===== config.mk =====
export PLATFORM = ihp-sg13g2
export DESIGN_NAME = trap_ctrl
export DESIGN_NICKNAME = d
export VERILOG_FILES = /design/src/rtl/trap_ctrl.sv
export SDC_FILE = /design/constraint.sdc
export NUM_CORES = 1
export LEC_CHECK = 0
export ABC_AREA = 1
export BUFFER_PORTS_ARGS = -buffer_cell sg13g2_buf_2
export CAP_MARGIN = 20
export CORE_ASPECT_RATIO = 0.5
export CORE_MARGIN = 30
export CORE_UTILIZATION = 36
export DETAILED_ROUTE_END_ITERATION = 7
export GPL_TIMING_DRIVEN = 0
export PLACE_DENSITY_LB_ADDON = 0.05
export SETUP_SLACK_MARGIN = 0.02
export SLEW_MARGIN = 0
export SYNTH_ARGS = -nofsm -noshare
export SYNTH_HDL_FRONTEND = slang
export SYNTH_SLANG_ARGS = --single-unit

===== constraint.sdc =====
create_clock -name i_clk -period 4.4 [get_ports i_clk]
set_input_delay 0.44 -clock i_clk [delete_from_list [all_inputs] [get_ports i_clk]]
set_output_delay 0.44 -clock i_clk [all_outputs]
set_load 0.02 [all_outputs]

===== src/rtl/trap_ctrl.sv =====
// Machine-mode trap/MRET sequencer at the commit point. It arbitrates interrupts,
// exceptions and MRET, drains the pipeline, pulses the CSR file and redirects fetch.
module trap_ctrl #(
   parameter int MXLEN       = 32,
   parameter bit VECTORED_EN = 1'b1
) (
   input  logic             i_clk,
   input  logic             i_rst_n,
   input  logic             i_inst_valid,
   input  logic [MXLEN-1:0] i_pc,
   input  logic [31:0]      i_inst,
   input  logic [MXLEN-1:0] i_addr,
   input  logic             i_exc_illegal,
   input  logic             i_exc_ecall,
   input  logic             i_exc_ebreak,
   input  logic             i_exc_ld_mis,
   input  logic             i_exc_st_mis,
   input  logic             i_mret,
   input  logic [MXLEN-1:0] i_mstatus,
   input  logic [MXLEN-1:0] i_mie,
   input  logic [MXLEN-1:0] i_mip,
   input  logic [MXLEN-1:0] i_mtvec,
   input  logic [MXLEN-1:0] i_mepc,
   input  logic             i_pipe_idle,
   input  logic             i_redirect_ack,
   output logic             o_stall,
   output logic             o_flush,
   output logic             o_trap_req,
   output logic             o_trap_mret,
   output logic [MXLEN-1:0] o_trap_cause,
   output logic [MXLEN-1:0] o_trap_tval,
   output logic [MXLEN-1:0] o_trap_pc,
   output logic [1:0]       o_priv_mode,
   output logic             o_redirect_valid,
   output logic [MXLEN-1:0] o_redirect_pc
);

   typedef enum logic [1:0] {
      ST_IDLE     = 2'd0,
      ST_DRAIN    = 2'd1,
      ST_TRAP     = 2'd2,
      ST_REDIRECT = 2'd3
   } state_e;

   localparam logic [1:0] PRIV_U = 2'b00;
   localparam logic [1:0] PRIV_M = 2'b11;

   // state_q is the observable FSM state for checkers bound to this block.
   state_e           state_q, state_d;
   logic [1:0]       priv_q, priv_d;
   logic             is_mret_q, is_mret_d;
   logic             is_irq_q, is_irq_d;
   logic [MXLEN-1:0] cause_q, cause_d;
   logic [MXLEN-1:0] tval_q, tval_d;
   logic [MXLEN-1:0] pc_q, pc_d;
   logic [MXLEN-1:0] rpc_q, rpc_d;
   logic             stall_q, stall_d;
   logic             flush_q, flush_d;
   logic             req_q, req_d;
   logic             mret_pulse_q, mret_pulse_d;
   logic             rvalid_q, rvalid_d;

   // Redirect handshake: o_redirect_valid rises in REDIRECT and o_redirect_pc stays
   // stable until a cycle with i_redirect_ack high; that edge drops valid and stall.

   logic [MXLEN-1:0] pend;
   logic             is_u;
   logic             irq_en;
   logic             irq_any;
   logic             irq_hit;
   logic [3:0]       irq_code;
   logic             exc_hit;
   logic [3:0]       exc_code;
   logic [MXLEN-1:0] exc_tval;
   logic             mret_hit;
   logic [MXLEN-1:0] irq_cause;

   always_comb begin
      pend     = i_mip & i_mie;
      is_u     = (priv_q == PRIV_U);
      irq_en   = is_u || i_mstatus[3];
      irq_any  = 1'b0;
      irq_code = 4'd0;
      if (pend[11]) begin
         irq_any  = 1'b1;
         irq_code = 4'd11;
      end else if (pend[3]) begin
         irq_any  = 1'b1;
         irq_code = 4'd3;
      end else if (pend[7]) begin
         irq_any  = 1'b1;
         irq_code = 4'd7;
      end
      irq_hit = irq_any && irq_en;

      irq_cause            = '0;
      irq_cause[MXLEN-1]   = 1'b1;
      irq_cause[3:0]       = irq_code;
   end

   // MRET from U-mode is reported as an illegal instruction.
   always_comb begin
      exc_hit  = 1'b1;
      exc_code = 4'd0;
      exc_tval = '0;
      if (i_exc_illegal || (i_mret && is_u)) begin
         exc_code = 4'd2;
         exc_tval = MXLEN'(i_inst);
      end else if (i_exc_ebreak) begin
         exc_code = 4'd3;
      end else if (i_exc_ecall) begin
         exc_code = is_u ? 4'd8 : 4'd11;
      end else if (i_exc_ld_mis) begin
         exc_code = 4'd4;
         exc_tval = i_addr;
      end else if (i_exc_st_mis) begin
         exc_code = 4'd6;
         exc_tval = i_addr;
      end else begin
         exc_hit = 1'b0;
      end
      mret_hit = i_mret && !is_u;
   end

   logic [MXLEN-1:0] tvec_base;
   logic [MXLEN-1:0] tvec_target;
   logic [MXLEN-1:0] mret_target;
   logic [1:0]       mret_priv;

   always_comb begin
      tvec_base   = i_mtvec & ~MXLEN'(3);
      tvec_target = tvec_base;
      if (VECTORED_EN && (i_mtvec[1:0] == 2'b01) && is_irq_q) begin
         tvec_target = tvec_base + (MXLEN'(cause_q[3:0]) << 2);
      end
      mret_target = i_mepc & ~MXLEN'(3);
      // Only U and M exist here; any MPP other than M returns to U.
      mret_priv   = (i_mstatus[12:11] == PRIV_M) ? PRIV_M : PRIV_U;
   end

   always_comb begin
      state_d      = state_q;
      priv_d       = priv_q;
      is_mret_d    = is_mret_q;
      is_irq_d     = is_irq_q;
      cause_d      = cause_q;
      tval_d       = tval_q;
      pc_d         = pc_q;
      rpc_d        = rpc_q;
      stall_d      = stall_q;
      flush_d      = 1'b0;
      req_d        = 1'b0;
      mret_pulse_d = 1'b0;
      rvalid_d     = rvalid_q;

      case (state_q)
         ST_IDLE: begin
            if (i_inst_valid && (irq_hit || exc_hit || mret_hit)) begin
               state_d   = ST_DRAIN;
               stall_d   = 1'b1;
               flush_d   = 1'b1;
               pc_d      = i_pc;
               is_irq_d  = irq_hit;
               is_mret_d = !irq_hit && !exc_hit;
               if (irq_hit) begin
                  cause_d = irq_cause;
                  tval_d  = '0;
               end else if (exc_hit) begin
                  cause_d = MXLEN'(exc_code);
                  tval_d  = exc_tval;
               end else begin
                  cause_d = '0;
                  tval_d  = '0;
               end
            end
         end
         ST_DRAIN: begin
            if (i_pipe_idle) begin
               state_d      = ST_TRAP;
               req_d        = !is_mret_q;
               mret_pulse_d = is_mret_q;
               priv_d       = is_mret_q ? mret_priv : PRIV_M;
               rpc_d        = is_mret_q ? mret_target : tvec_target;
            end
         end
         ST_TRAP: begin
            state_d  = ST_REDIRECT;
            rvalid_d = 1'b1;
         end
         ST_REDIRECT: begin
            if (i_redirect_ack) begin
               state_d  = ST_IDLE;
               rvalid_d = 1'b0;
               stall_d  = 1'b0;
            end
         end
         default: begin
            state_d = ST_IDLE;
         end
      endcase
   end

   always_ff @(posedge i_clk or negedge i_rst_n) begin
      if (!i_rst_n) begin
         state_q      <= ST_IDLE;
         priv_q       <= PRIV_M;
         is_mret_q    <= 1'b0;
         is_irq_q     <= 1'b0;
         cause_q      <= '0;
         tval_q       <= '0;
         pc_q         <= '0;
         rpc_q        <= '0;
         stall_q      <= 1'b0;
         flush_q      <= 1'b0;
         req_q        <= 1'b0;
         mret_pulse_q <= 1'b0;
         rvalid_q     <= 1'b0;
      end else begin
         state_q      <= state_d;
         priv_q       <= priv_d;
         is_mret_q    <= is_mret_d;
         is_irq_q     <= is_irq_d;
         cause_q      <= cause_d;
         tval_q       <= tval_d;
         pc_q         <= pc_d;
         rpc_q        <= rpc_d;
         stall_q      <= stall_d;
         flush_q      <= flush_d;
         req_q        <= req_d;
         mret_pulse_q <= mret_pulse_d;
         rvalid_q     <= rvalid_d;
      end
   end

   assign o_stall          = stall_q;
   assign o_flush          = flush_q;
   assign o_trap_req       = req_q;
   assign o_trap_mret      = mret_pulse_q;
   assign o_trap_cause     = cause_q;
   assign o_trap_tval      = tval_q;
   assign o_trap_pc        = pc_q;
   assign o_priv_mode      = priv_q;
   assign o_redirect_valid = rvalid_q;
   assign o_redirect_pc    = rpc_q;

endmodule


Yosys cells after proc, flatten, opt, wreduce, memory -nomap -nowiden
Index checks and enable logic that the tools add are counted.
- output and inout bits: 135
- input port bits: 267
- register bits: 139
- add/sub/neg operators: 1
- eq/ne operators: 8
- reduce and logical (&&, ||, !) cells: 23
- mux-type cells: 44
- bitwise operators: 1
- operator list (kind ; count):
    $mux 32 ; 10
    $add 32x6->32 ; 1
    $mux 4 ; 5
    $mux 1 ; 16
    $and 12x12->12 ; 1
    $mux 2 ; 6
    $mux 3 ; 4
    $pmux 2 s4 ; 1
    $eq 2x2->1 const B ; 3
    $logic_and 1x1->1 ; 6
    $ne 2x2->1 const B ; 3
    $reduce_and 2->1 ; 3
    $reduce_and 3->1 ; 2
    $eq 2x1->1 const B ; 2
    $logic_not 1->1 ; 4
    $logic_not 2->1 ; 2
    $logic_or 1x1->1 ; 4
    $pmux 1 s2 ; 2
    $reduce_bool 2->1 ; 2

Longest topological paths before layout
Gate-level depths: netlist of the first run.
- word-level depth: 10
- depth in mapped cells: 16

Least setup slack after synthesis of the first run
Ideal clock, no wire load.
- kind: input to register
- from: in i_mtvec[2]
- to: reg rpc_q[31], in the netlist o_redirect_pc[31]
- cell stages on the path: 16
- data required time: 4.280 ns
- library setup time: 0.120 ns
- buffers on the path: 1
- path slack: 2.145 ns
- arrival time: 2.135 ns
- cell sequence: nand2_2 > o21ai_1 > nand2_2 > nand3_1 > nand4_1 > nor3_2 > nand4_1 > nor3_2 > nand4_1 > buf_4 > nor3_2 > nand3_1 > nor2_2 > nand2_1 > nand3_1 > nand2_1
- longest elaborated chain between the ends: 3
- ends and longest elaborated chain (element ; line ; text):
    from (decl) ; 22 ; input logic [MXLEN-1:0] i_mtvec,
    $add 32x6->32 ; 134 ; tvec_target = tvec_base + (MXLEN'(cause_q[3:0]) << 2);
    $mux 32 ; 133 ; if (VECTORED_EN && (i_mtvec[1:0] == 2'b01) && is_irq_q) begin
    $mux 32 ; 183 ; rpc_d = is_mret_q ? mret_target : tvec_target;
    to (signal assigned) ; 226 ; rpc_q <= rpc_d;
    to (decl) ; 56 ; logic [MXLEN-1:0] rpc_q, rpc_d;
Every way passes these cells.
A chain may end at the register's enable or synchronous reset.

Worst setup path after layout of the first run
- from: reg cause_q[0], in the netlist o_trap_cause[0]
- to: reg rpc_q[31], in the netlist o_redirect_pc[31]
- longest elaborated chain between the ends: 3
- ends and longest elaborated chain (element ; line ; text):
    from (decl) ; 53 ; logic [MXLEN-1:0] cause_q, cause_d;
    from (signal assigned) ; 223 ; cause_q <= cause_d;
    $add 32x6->32 ; 134 ;
    $mux 32 ; 133 ;
    $mux 32 ; 183 ;
Every way passes these cells.

==> metrics.txt, run 1 <==
clock buffer depth=2; Slew Limit Fails=0; Layout Skew=approximately 0.0072 ns; detailed-route wire length per cell=around 35 µm; switching power=about 1.2 mW; worst slew pin tran=around 0.25 ns; Setup CP Type=flop to flop; sequential fraction of the synthesis area=between 50% and 60%; RSZ-0062 raised after global routing=no; CP peak stage delay=between 0.2 and 0.3 ns; end point of the critical path=o_redirect_pc[31]$_DFFE_PN0P_; reg-to-reg slack, setup=roughly 2.0 ns; CP endpoint kind=flop; DP Wirelength=between 20000 and 30000 µm; Final Hold Fails=0; Max Fclk=just over 400 MHz; initial antenna violation count=0; total power=between 4 and 5 mW; leading cell type in the layout, fill and taps excluded=buf_2; H-tree depth=4; overall fraction of global-route tracks in use=slightly above 8%; # setup viols final=0; total CTS buffers=17; synth-to-layout area growth=41.1%; combinational power share=~30%; worst reg2reg startpoint=o_trap_cause[0]$_DFFE_PN0P_; post-DR vias/cell=approximately 5.4; final instance area=between 10000 and 15000 µm²; CTS tree=built; die width=between 200 and 300 µm; Hold Crit Class=flop to flop; Well Taps=0; slowest cell on the critical path=nand4_1; First-pass DRT Iterations=4; worst vdd ir=between 4 and 5 mV; max_cap viols=0; Internal=between 3 and 4 mW; fin nets=~1.2k; worst setup path startpoint=o_trap_cause[0]$_DFFE_PN0P_; Leak=868 nW; max-fanout violation count=1; Post-Layout Cell Count=roughly 900; Synth Warn #=1; via count of the first global-routing pass=5252; FF-to-FF path depth=16; failing checks=fanout limit; die footprint=approximately 50000 µm²; run status=finished with violations; Seq pwr share=about half; FF+latch count, synth=108; most frequent cells in the layout=buf_2, dfrbpq_1, buf_1, nand2_1, o21ai_1; max_slew headroom=roughly nine tenths; Routed Antenna Nets=0; Syn Area/Cell=17.4 µm²; WP data arrival=2.60 ns; clk slew on worst S/H paths=0.03 ns; Hold WS=roughly 0.29 ns; core area=between 20000 and 30000 µm²; # hold bufs at CTS=0; first-pass GRT wire length=between 40000 and 50000 µm; Clk pwr share=between 20% and 30%; I/O Buffers=between 200 and 300; initial core utilization=between 30% and 40%; Ports=402; row count=30; switching share of total power=approximately 28%; minimum clock period after layout=approximately 2.4 ns; worst-path maximum fanout=6; placed cell area=12500 µm²; worst-path cell chain=nand2_2 -> o21ai_1 -> nand2_2 -> nand3_1 -> nand4_1 -> nor3_2 -> nand4_1 -> nor3_2 -> nand4_1 -> buf_4 -> nor3_2 -> nand3_1 -> nor2_2 -> nand2_1 -> nand3_1 -> nand2_1; Root Buffer=buf_8; Worst setup SP type=flop; grt ovf=0; pin count of the biggest net entering global routing=17; CP Data Required Time=approximately 4.6 ns; CTS resizes=0; post-CTS setup-driven buffer insertion count=0; clk sink count=108; dpl cells=approximately 900; share of layout cells above drive strength 1=about a third; Routability Congestion=between 0.5 and 0.6; final period utilization=between 50 and 60%; DRC Markers=0; Cell variety after synth=26; DRT iter0 DRCs=~210; fill count=1534; pwr dens=about 320 nW/µm²; Antenna Cells=0; Clk Latency, worst-skew pair=0.30 ns; TNS Setup=0 ns; vias=slightly below 5k; WL final=around 32000 µm; Syn Inst Count=540; Post-Syn Area=9400 µm²; r2r endpoint=o_redirect_pc[31]$_DFFE_PN0P_; chip height=174 µm
-- kinds of logic (layout without fill, tap and decap cells) --
kind of cell	after synthesis	count (layout)	share of synthesized area (%)
flip-flops	108	108	56.3
other	1	29	0.0772
AND/OR/NAND/NOR	140	140	12.2
XOR/XNOR	16	16	2.47
buffers and inverters	92	441	7.08
AO/OA/AOI/OAI	151	151	15.8
multiplexers	32	32	6.18
-- registers in the layout, indices dropped and copies added (netlist names) --
register          flops
is_mret_q             1
o_trap_req            1
o_trap_mret           1
state_q               2
o_redirect_pc        30
o_flush               1
o_trap_pc            32
o_stall               1
o_trap_tval          32
o_redirect_valid      1
o_priv_mode           1
o_trap_cause          5
-- worst min-delay path by stage --
stage	start	end	depth (start not counted)	slack (ns)
after floorplan	state_q[0]$_DFFE_PN0P_	state_q[0]$_DFFE_PN0P_	1	0.28
after global placement	o_trap_tval[7]$_DFFE_PN0P_	o_trap_tval[7]$_DFFE_PN0P_	2	0.28
after detailed placement	o_trap_tval[13]$_DFFE_PN0P_	o_trap_tval[13]$_DFFE_PN0P_	2	0.28
after CTS	o_trap_tval[17]$_DFFE_PN0P_	o_trap_tval[17]$_DFFE_PN0P_	2	0.29
after global routing	o_trap_tval[6]$_DFFE_PN0P_	o_trap_tval[6]$_DFFE_PN0P_	2	0.30
final	o_trap_tval[26]$_DFFE_PN0P_	o_trap_tval[26]$_DFFE_PN0P_	2	0.29
-- cell type report --
cell class	count	area, µm²	share of cell area (%)
sequential	108	5290	39.9
multi-input combinational	339	3440	25.9
timing repair buffer	328	2890	21.8
clock buffer	17	749	5.65
buffer	62	503	3.79
tie	29	210	1.59
inverter	30	163	1.23
clock inverter	4	21.8	0.164
-- synth_stat cells --
cell type / instances / area (µm²)
a21o_1: 1 / 12.7
a21oi_1: 16 / 145
a22oi_1: 61 / 662
and2_1: 1 / 9.07
and3_1: 1 / 12.7
buf_1: 56 / 406
buf_4: 5 / 72.6
buf_8: 1 / 23.6
dfrbpq_1: 108 / 5290
inv_1: 30 / 163
mux2_1: 32 / 581
nand2_1: 76 / 552
nand2_2: 2 / 21.8
nand2b_1: 4 / 36.3
nand3_1: 9 / 81.6
nand3b_1: 3 / 38.1
nand4_1: 5 / 54.4
nor2_1: 22 / 160
nor2_2: 1 / 10.9
nor2b_1: 6 / 54.4
nor3_1: 7 / 63.5
nor3_2: 3 / 49.0
o21ai_1: 73 / 662
tielo: 1 / 7.26
xnor2_1: 10 / 145
xor2_1: 6 / 87.1
-- per-layer routing --
metal	global-route usage [%]	wire length [µm]
Metal4	0	262
Metal3	10.6	11100
Metal5	0	0
Metal2	23.1	20300
-- critical path: cells and delay by family, from the launching register on --
family / cells / cell delay, ns
and+or+nand+nor: 14 / 1.81
buffers and inverters: 1 / 0.12
AOI/OAI and AO/OA: 1 / 0.17
DFF: 1 / 0.21
-- per-stage QoR --
stage	utilization [%]	setup slack, ns
CTS	51.3	1.92
global placement	47.1	1.68
finish	51.3	1.98
floorplan	-	2.14
detailed placement	48.4	1.63
global route	51.3	1.63
-- power by group through the flow --
stage               Clock, mW  Sequential [mW]  Combinational (mW)
floorplan                   0             2.35               0.408
global placement            0             2.11                1.23
detailed placement          0             2.12                1.26
CTS                     0.855             2.11                1.26
global route            0.885             2.14                1.35
finish                  0.837             2.11                1.24
(Power assumes the default switching activity.)
==> run 2, diff against run 1 <==
clock period = 2.3 ns   (was 4.4 ns; I/O delays follow)
==> run 2 against run 1 <==
- the run still ends with fanout limit unresolved
- combinational power is 92% higher
- non-clock buffer count is 22 higher
- first-iteration DRC count is 2.4% higher
- sequential power is 91% higher
- final area is 1.4% higher
- count of clock-buffer cells in the layout stayed put
- worst hold slack worse by 0.16 ns
- power is 92% higher
- clock skew hardly changed
- critical path type unchanged
==> metrics.txt, run 2 (synthesis gave the netlist of run 1 again) <==
die width=289 µm (unchanged); Clk pwr share=20.0% (about the same); switching power=2.21 mW (was 1.15 mW); fill count=1529 (was 1534); Ports=402 (unchanged); run status=finished with violations (unchanged); FF-to-FF path depth=18 (was 16); Leak=858 nW (was 868 nW); Routability Congestion=0.572 (unchanged); Slew Limit Fails=0 (unchanged); die footprint=50300 µm² (unchanged); post-DR vias/cell=5.33 (was 5.37); Well Taps=0 (unchanged); Internal=5.80 mW (was 3.03 mW); leading cell type in the layout, fill and taps excluded=buf_2 (unchanged); clk sink count=108 (unchanged); max_slew headroom=90.0% (was 89.9%); r2r endpoint=o_redirect_pc[31]$_DFFE_PN0P_ (unchanged); setup ws final=0.151 ns (was 1.98 ns); worst hold start=i_pc[16] (was o_trap_tval[26]$_DFFE_PN0P_); pin count of the biggest net entering global routing=17 (unchanged); synth-to-layout area growth=43.1% (was 41.1%); combinational power share=29.7% (was 29.6%); core area=25900 µm² (unchanged); I/O Buffers=283 (unchanged); DP Wirelength=27400 µm (unchanged); first-pass GRT wire length=44400 µm (was 44300 µm); reg-to-reg slack, setup=0.15 ns (was 1.98 ns); detailed-route wire length per cell=34.1 µm (was 34.5 µm); total CTS buffers=17 (unchanged); initial antenna violation count=0 (unchanged); row count=30 (unchanged); WL final=32000 µm (was 31600 µm); CTS tree=built (unchanged); Metal4 Use GR=0% (unchanged); final instance area=13500 µm² (was 13300 µm²); CP peak stage delay=0.19 ns (was 0.26 ns); worst vdd ir=8.60 mV (was 4.17 mV); dpl ws=-0.256 ns (was 1.63 ns); Metal2 usage=23.2% (was 23.1%); Clk Latency, worst-skew pair=0.30 ns (about the same); most frequent cells in the layout=buf_2, buf_1, dfrbpq_1, nand2_1, o21ai_1 (was buf_2, dfrbpq_1, buf_1, nand2_1, o21ai_1); CP Data Required Time=2.48 ns (was 4.58 ns); Hold Path End=o_trap_pc[16]$_DFFE_PN0P_ (was o_trap_tval[26]$_DFFE_PN0P_); Worst setup SP type=flop (unchanged); GR peak layer=Metal2 (unchanged); RSZ-0062 raised after global routing=yes (was no); pwr dens=596 nW/µm² (was 315 nW/µm²); max-fanout violation count=1 (unchanged); Antenna Cells=0 (unchanged); failing checks=fanout limit (unchanged); final period utilization=93.5% (was 54.9%); hold path depth=2 (unchanged); DRT iter0 DRCs=213 (was 208); Setup CP Type=flop to flop (unchanged); clk slew on worst S/H paths=0.03 ns (about the same); First-pass DRT Iterations=6 (was 4); worst reg2reg startpoint=o_trap_cause[0]$_DFFE_PN0P_ (unchanged); clock buffer depth=2 (unchanged); via count of the first global-routing pass=5283 (was 5252); Routed Antenna Nets=0 (unchanged); slowest cell on the critical path=dfrbpq_2 (was nand4_1); switching share of total power=27.6% (about the same); Metal3 Track Usage GR=10.6% (about the same); Final Util=52.1% (was 51.3%); Post-Layout Cell Count=939 (was 917); fin nets=1204 (was 1182); max_cap viols=0 (unchanged); worst-path cell chain=nand2_2 -> o21ai_1 -> nand2_2 -> nand3_1 -> nand4_1 -> buf_2 -> nor3_2 -> nand4_1 -> buf_2 -> nor3_2 -> nand4_1 -> buf_4 -> nor3_2 -> buf_1 -> nand4_1 -> nand2_1 -> nand3_1 -> nand2_1 (was nand2_2 -> o21ai_1 -> nand2_2 -> nand3_1 -> nand4_1 -> nor3_2 -> nand4_1 -> nor3_2 -> nand4_1 -> buf_4 -> nor3_2 -> nand3_1 -> nor2_2 -> nand2_1 -> nand3_1 -> nand2_1); initial core utilization=36.4% (unchanged); # setup viols final=0 (unchanged); Seq pwr share=50.3% (was 50.4%); dpl cells=896 (unchanged); share of layout cells above drive strength 1=34.4% (was 34.0%); worst slew pin tran=0.251 ns (was 0.253 ns); Layout Skew=0.00738 ns (was 0.00716 ns); grt ovf=0 (unchanged); # hold bufs at CTS=0 (unchanged); H-tree depth=4 (unchanged); Hold Crit Class=input port to flop (was flop to flop); CP endpoint kind=flop (unchanged); chip height=174 µm (unchanged); Max Fclk=465 MHz (was 414 MHz); worst-path maximum fanout=4 (was 6); minimum clock period after layout=2.15 ns (was 2.42 ns); DRC Markers=0 (unchanged); Top cell by count, worst path=nand4_1; vias=5008 (was 4928); placed cell area=12500 µm² (unchanged); Root Buffer=buf_8 (unchanged); Final Hold Fails=0 (unchanged); WP data arrival=2.33 ns (was 2.60 ns); overall fraction of global-route tracks in use=8.09% (was 8.07%)
-- run 2: final cells by class --
class                   count  area, µm²  share of cell area (%)
plain buffers              62        503                    3.73
clock buffers              17        749                    5.57
clock inverters             4       21.8                   0.162
inverters                  30        163                    1.21
multi-input cells         339       3460                    25.7
flip-flops and latches    108       5290                    39.3
tie cells                  29        210                    1.56
repair buffers            350       3060                    22.7
-- run 2: critical path: cells and delay by family, from the launching register on --
kind,cells,cell delay [ns]
flops,1,0.19
compound gates,1,0.16
buf+inv,4,0.44
simple gates,13,1.21
-- run 2: metal layers --
layer / share of wire (%) / wire [µm]
Metal5: 0 / 0
Metal4: 0.89 / 284
Metal3: 35 / 11100
Metal2: 64 / 20600
-- run 2: worst max path at each step --
stage | startpoint | to | slack [ns] | depth (start not counted)
after floorplan | o_trap_cause[0]$_DFFE_PN0P_ | o_redirect_pc[31]$_DFFE_PN0P_ | 0.21 | 16
after global placement | i_mtvec[2] | o_redirect_pc[31]$_DFFE_PN0P_ | -0.21 | 17
after CTS | o_trap_cause[0]$_DFFE_PN0P_ | o_redirect_pc[31]$_DFFE_PN0P_ | 0.03 | 17
final | o_trap_cause[0]$_DFFE_PN0P_ | o_redirect_pc[31]$_DFFE_PN0P_ | 0.15 | 18
after detailed placement | i_mtvec[2] | o_redirect_pc[31]$_DFFE_PN0P_ | -0.26 | 17
after global routing | o_trap_cause[0]$_DFFE_PN0P_ | o_redirect_pc[28]$_DFFE_PN0P_ | -0.04 | 18
-- run 2: through the flow --
stage | hold WS [ns] | TNS (ns) | total power, mW
3_3_place_gp | 0.278 | -1.28 | 6.40
2_1_floorplan | 0.277 | 0 | 5.28
4_1_cts | 0.0959 | 0 | 8.09
6_report | 0.125 | 0 | 8.02
3_5_place_dp | 0.280 | -1.63 | 6.46
5_1_grt | 0.0966 | -0.0828 | 8.39
-- run 2: power groups by stage --
stage,registers (mW),clock network (mW),logic [mW]
floorplan,4.50,0,0.780
global placement,4.04,0,2.35
detailed placement,4.06,0,2.41
CTS,4.04,1.64,2.41
global route,4.10,1.69,2.59
finish,4.03,1.60,2.38
-- run 2: timing repair --
item,CTS,global route
endpoints found under the setup margin,9,37
setup buffers,7,15
gates resized for setup,0,9
pin swaps,6,11
==> run 3, diff against run 2 <==
MAX_ROUTING_LAYER = Metal4   (was unset)
==> run 3 against run 2 <==
- the flow still finishes with violations (fanout limit)
- die area is the same
- clock skew is essentially flat
- core utilization is essentially flat
- power shrank 0.11%
- final area is essentially flat
- cell count grew 0.32%
- count of clock-buffer cells in the layout is the same
- sequential power is essentially flat
- critical endpoint unchanged
- largest cell class unchanged
- largest power group unchanged
- highest routed layer unchanged
==> metrics.txt, run 3 (synthesis gave the netlist of run 1 again) <==
Layout Skew=0.00741 ns (was 0.00738 ns); clk slew on worst S/H paths=0.03 ns (about the same); share of layout cells above drive strength 1=33.9% (was 34.4%); worst-path maximum fanout=4 (unchanged); max_slew headroom=89.7% (was 90.0%); WP data arrival=2.33 ns (about the same); Hold Crit Class=input port to flop (unchanged); minimum clock period after layout=2.15 ns (about the same); most frequent cells in the layout=buf_2, buf_1, dfrbpq_1, nand2_1, o21ai_1 (unchanged); H-tree depth=4 (unchanged); fin nets=1207 (was 1204); overall fraction of global-route tracks in use=11.2% (was 8.09%); vias=5003 (was 5008); CP endpoint kind=flop (unchanged); final period utilization=93.7% (was 93.5%); slowest cell on the critical path=nand4_1 (was dfrbpq_2); clk sink count=108 (unchanged); max-fanout violation count=1 (unchanged); core area=25900 µm² (unchanged); post-DR vias/cell=5.31 (was 5.33); initial antenna violation count=0 (unchanged); total CTS buffers=17 (unchanged); pin count of the biggest net entering global routing=17 (unchanged); # hold bufs at CTS=0 (unchanged); row count=30 (unchanged); RSZ-0062 raised after global routing=yes (unchanged); Worst setup SP type=flop (unchanged); Slew Limit Fails=0 (unchanged); final instance area=13500 µm² (about the same); via count of the first global-routing pass=5331 (was 5283); dpl cells=896 (unchanged); Buf/Inv on CP=3 (was 4); CP peak stage delay=0.20 ns (was 0.19 ns); first-pass GRT wire length=44500 µm (was 44400 µm); DP Wirelength=27400 µm (unchanged); Top cell by count, worst path=nand4_1 (unchanged); Post-Layout Cell Count=942 (was 939); DRT iter0 DRCs=220 (was 213); Antenna Cells=0 (unchanged); detailed-route wire length per cell=33.9 µm (was 34.1 µm); die footprint=50300 µm² (unchanged); Root Buffer=buf_8 (unchanged); I/O Buffers=283 (unchanged); Ports=402 (unchanged); run status=finished with violations (unchanged); max_cap viols=0 (unchanged); fill count=1525 (was 1529); leading cell type in the layout, fill and taps excluded=buf_2 (unchanged); failing checks=fanout limit (unchanged); Final Hold Fails=0 (unchanged); initial core utilization=36.4% (unchanged); DRC Markers=0 (unchanged); First-pass DRT Iterations=6 (unchanged); Routed Antenna Nets=0 (unchanged); Clk Latency, worst-skew pair=0.30 ns (about the same); WL final=31900 µm (was 32000 µm); Well Taps=0 (unchanged); Hold WS=0.126 ns (was 0.125 ns); pwr dens=594 nW/µm² (was 596 nW/µm²); Max Fclk=464 MHz (was 465 MHz); placed cell area=12500 µm² (unchanged); setup ws final=0.145 ns (was 0.151 ns); grt ovf=0 (unchanged); chip height=174 µm (unchanged); CP Data Required Time=2.48 ns (about the same); dpl ws=-0.256 ns (unchanged); worst slew pin tran=0.257 ns (was 0.251 ns); clock buffer depth=2 (unchanged); TNS Setup=0 ns (unchanged); Setup CP Type=flop to flop (unchanged); die width=289 µm (unchanged); synth-to-layout area growth=43.3% (was 43.1%); CTS tree=built (unchanged); worst-path cell chain=nand2_2 -> o21ai_1 -> nand2_2 -> nand3_1 -> nand4_1 -> buf_2 -> nor3_2 -> nand4_1 -> nor3_2 -> nand4_1 -> buf_4 -> nor3_2 -> buf_1 -> nand4_1 -> nand2_1 -> nand3_1 -> nand2_1 (was nand2_2 -> o21ai_1 -> nand2_2 -> nand3_1 -> nand4_1 -> buf_2 -> nor3_2 -> nand4_1 -> buf_2 -> nor3_2 -> nand4_1 -> buf_4 -> nor3_2 -> buf_1 -> nand4_1 -> nand2_1 -> nand3_1 -> nand2_1); CP top delay family=simple AND/OR/NAND/NOR gates (unchanged); # setup viols final=0 (unchanged); worst vdd ir=8.58 mV (was 8.60 mV); Leak=858 nW (about the same); Routability Congestion=0.716 (was 0.572)
-- run 3: cell types whose count changed in the layout (fill, tap and decap cells not counted), sizes merged --
cell / delta
buf: +3
-- run 3: repair_timing --
action | CTS | global route
pin swaps | 6 | 15
resized for setup | 0 | 6
setup endpoints to repair | 9 | 37
setup buffers | 7 | 18
-- run 3: where the power goes --
| part | switching [mW] | total [mW] | internal, mW |
|---|---|---|---|
| clock network | 0.553 | 1.60 | 1.05 |
| logic | 1.38 | 2.38 | 1.00 |
| registers | 0.276 | 4.03 | 3.76 |
| total | 2.20 | 8.01 | 5.80 |
-- run 3: worst paths after layout --
kind                                             startpoint                            end  slack (ns)  depth (start not counted)
worst max register to register  o_trap_cause[0]$_DFFE_PN0P_  o_redirect_pc[31]$_DFFE_PN0P_        0.15                         17
worst min register to register  o_trap_tval[31]$_DFFE_PN0P_    o_trap_tval[31]$_DFFE_PN0P_        0.29                          2
max in group asynchronous                           i_rst_n    o_trap_tval[30]$_DFFE_PN0P_        1.33                          5
min in group asynchronous                           i_rst_n    o_trap_tval[29]$_DFFE_PN0P_        0.41                          3
worst max-delay path            o_trap_cause[0]$_DFFE_PN0P_  o_redirect_pc[31]$_DFFE_PN0P_        0.15                         17
worst min-delay path                               i_pc[16]      o_trap_pc[16]$_DFFE_PN0P_        0.13                          2
-- run 3: layout make-up --
cell class	instances	area, µm²	share of cell area [%]
Sequential cell	108	5290	39.3
Multi-Input combinational cell	339	3450	25.6
Timing Repair Buffer	353	3080	22.9
Clock buffer	17	749	5.56
Buffer	62	503	3.73
Tie cell	29	210	1.56
Inverter	30	163	1.21
Clock inverter	4	21.8	0.162
-- run 3: worst reg2reg max path, delay by kind of cell, from the launching register on --
kind	cells	stage delay (ns)
DFF	1	0.19
and+or+nand+nor	13	1.34
AOI/OAI and AO/OA	1	0.16
buffers and inverters	3	0.33
-- run 3: metal layers --
layer	track usage (%)	up-vias	routed length, µm
Metal4	0	0	375
Metal2	23.2	2238	20400
Metal3	10.6	63	11100
Metal5	-	-	0
Metal1	-	2702	-
-- run 3: stage by stage --
stage                     power [mW]  utilization (%)
after floorplan                 5.28                -
after global routing            8.39             52.1
after CTS                       8.09             51.5
final                           8.01             52.1
after global placement          6.40             47.1
after detailed placement        6.46             48.4
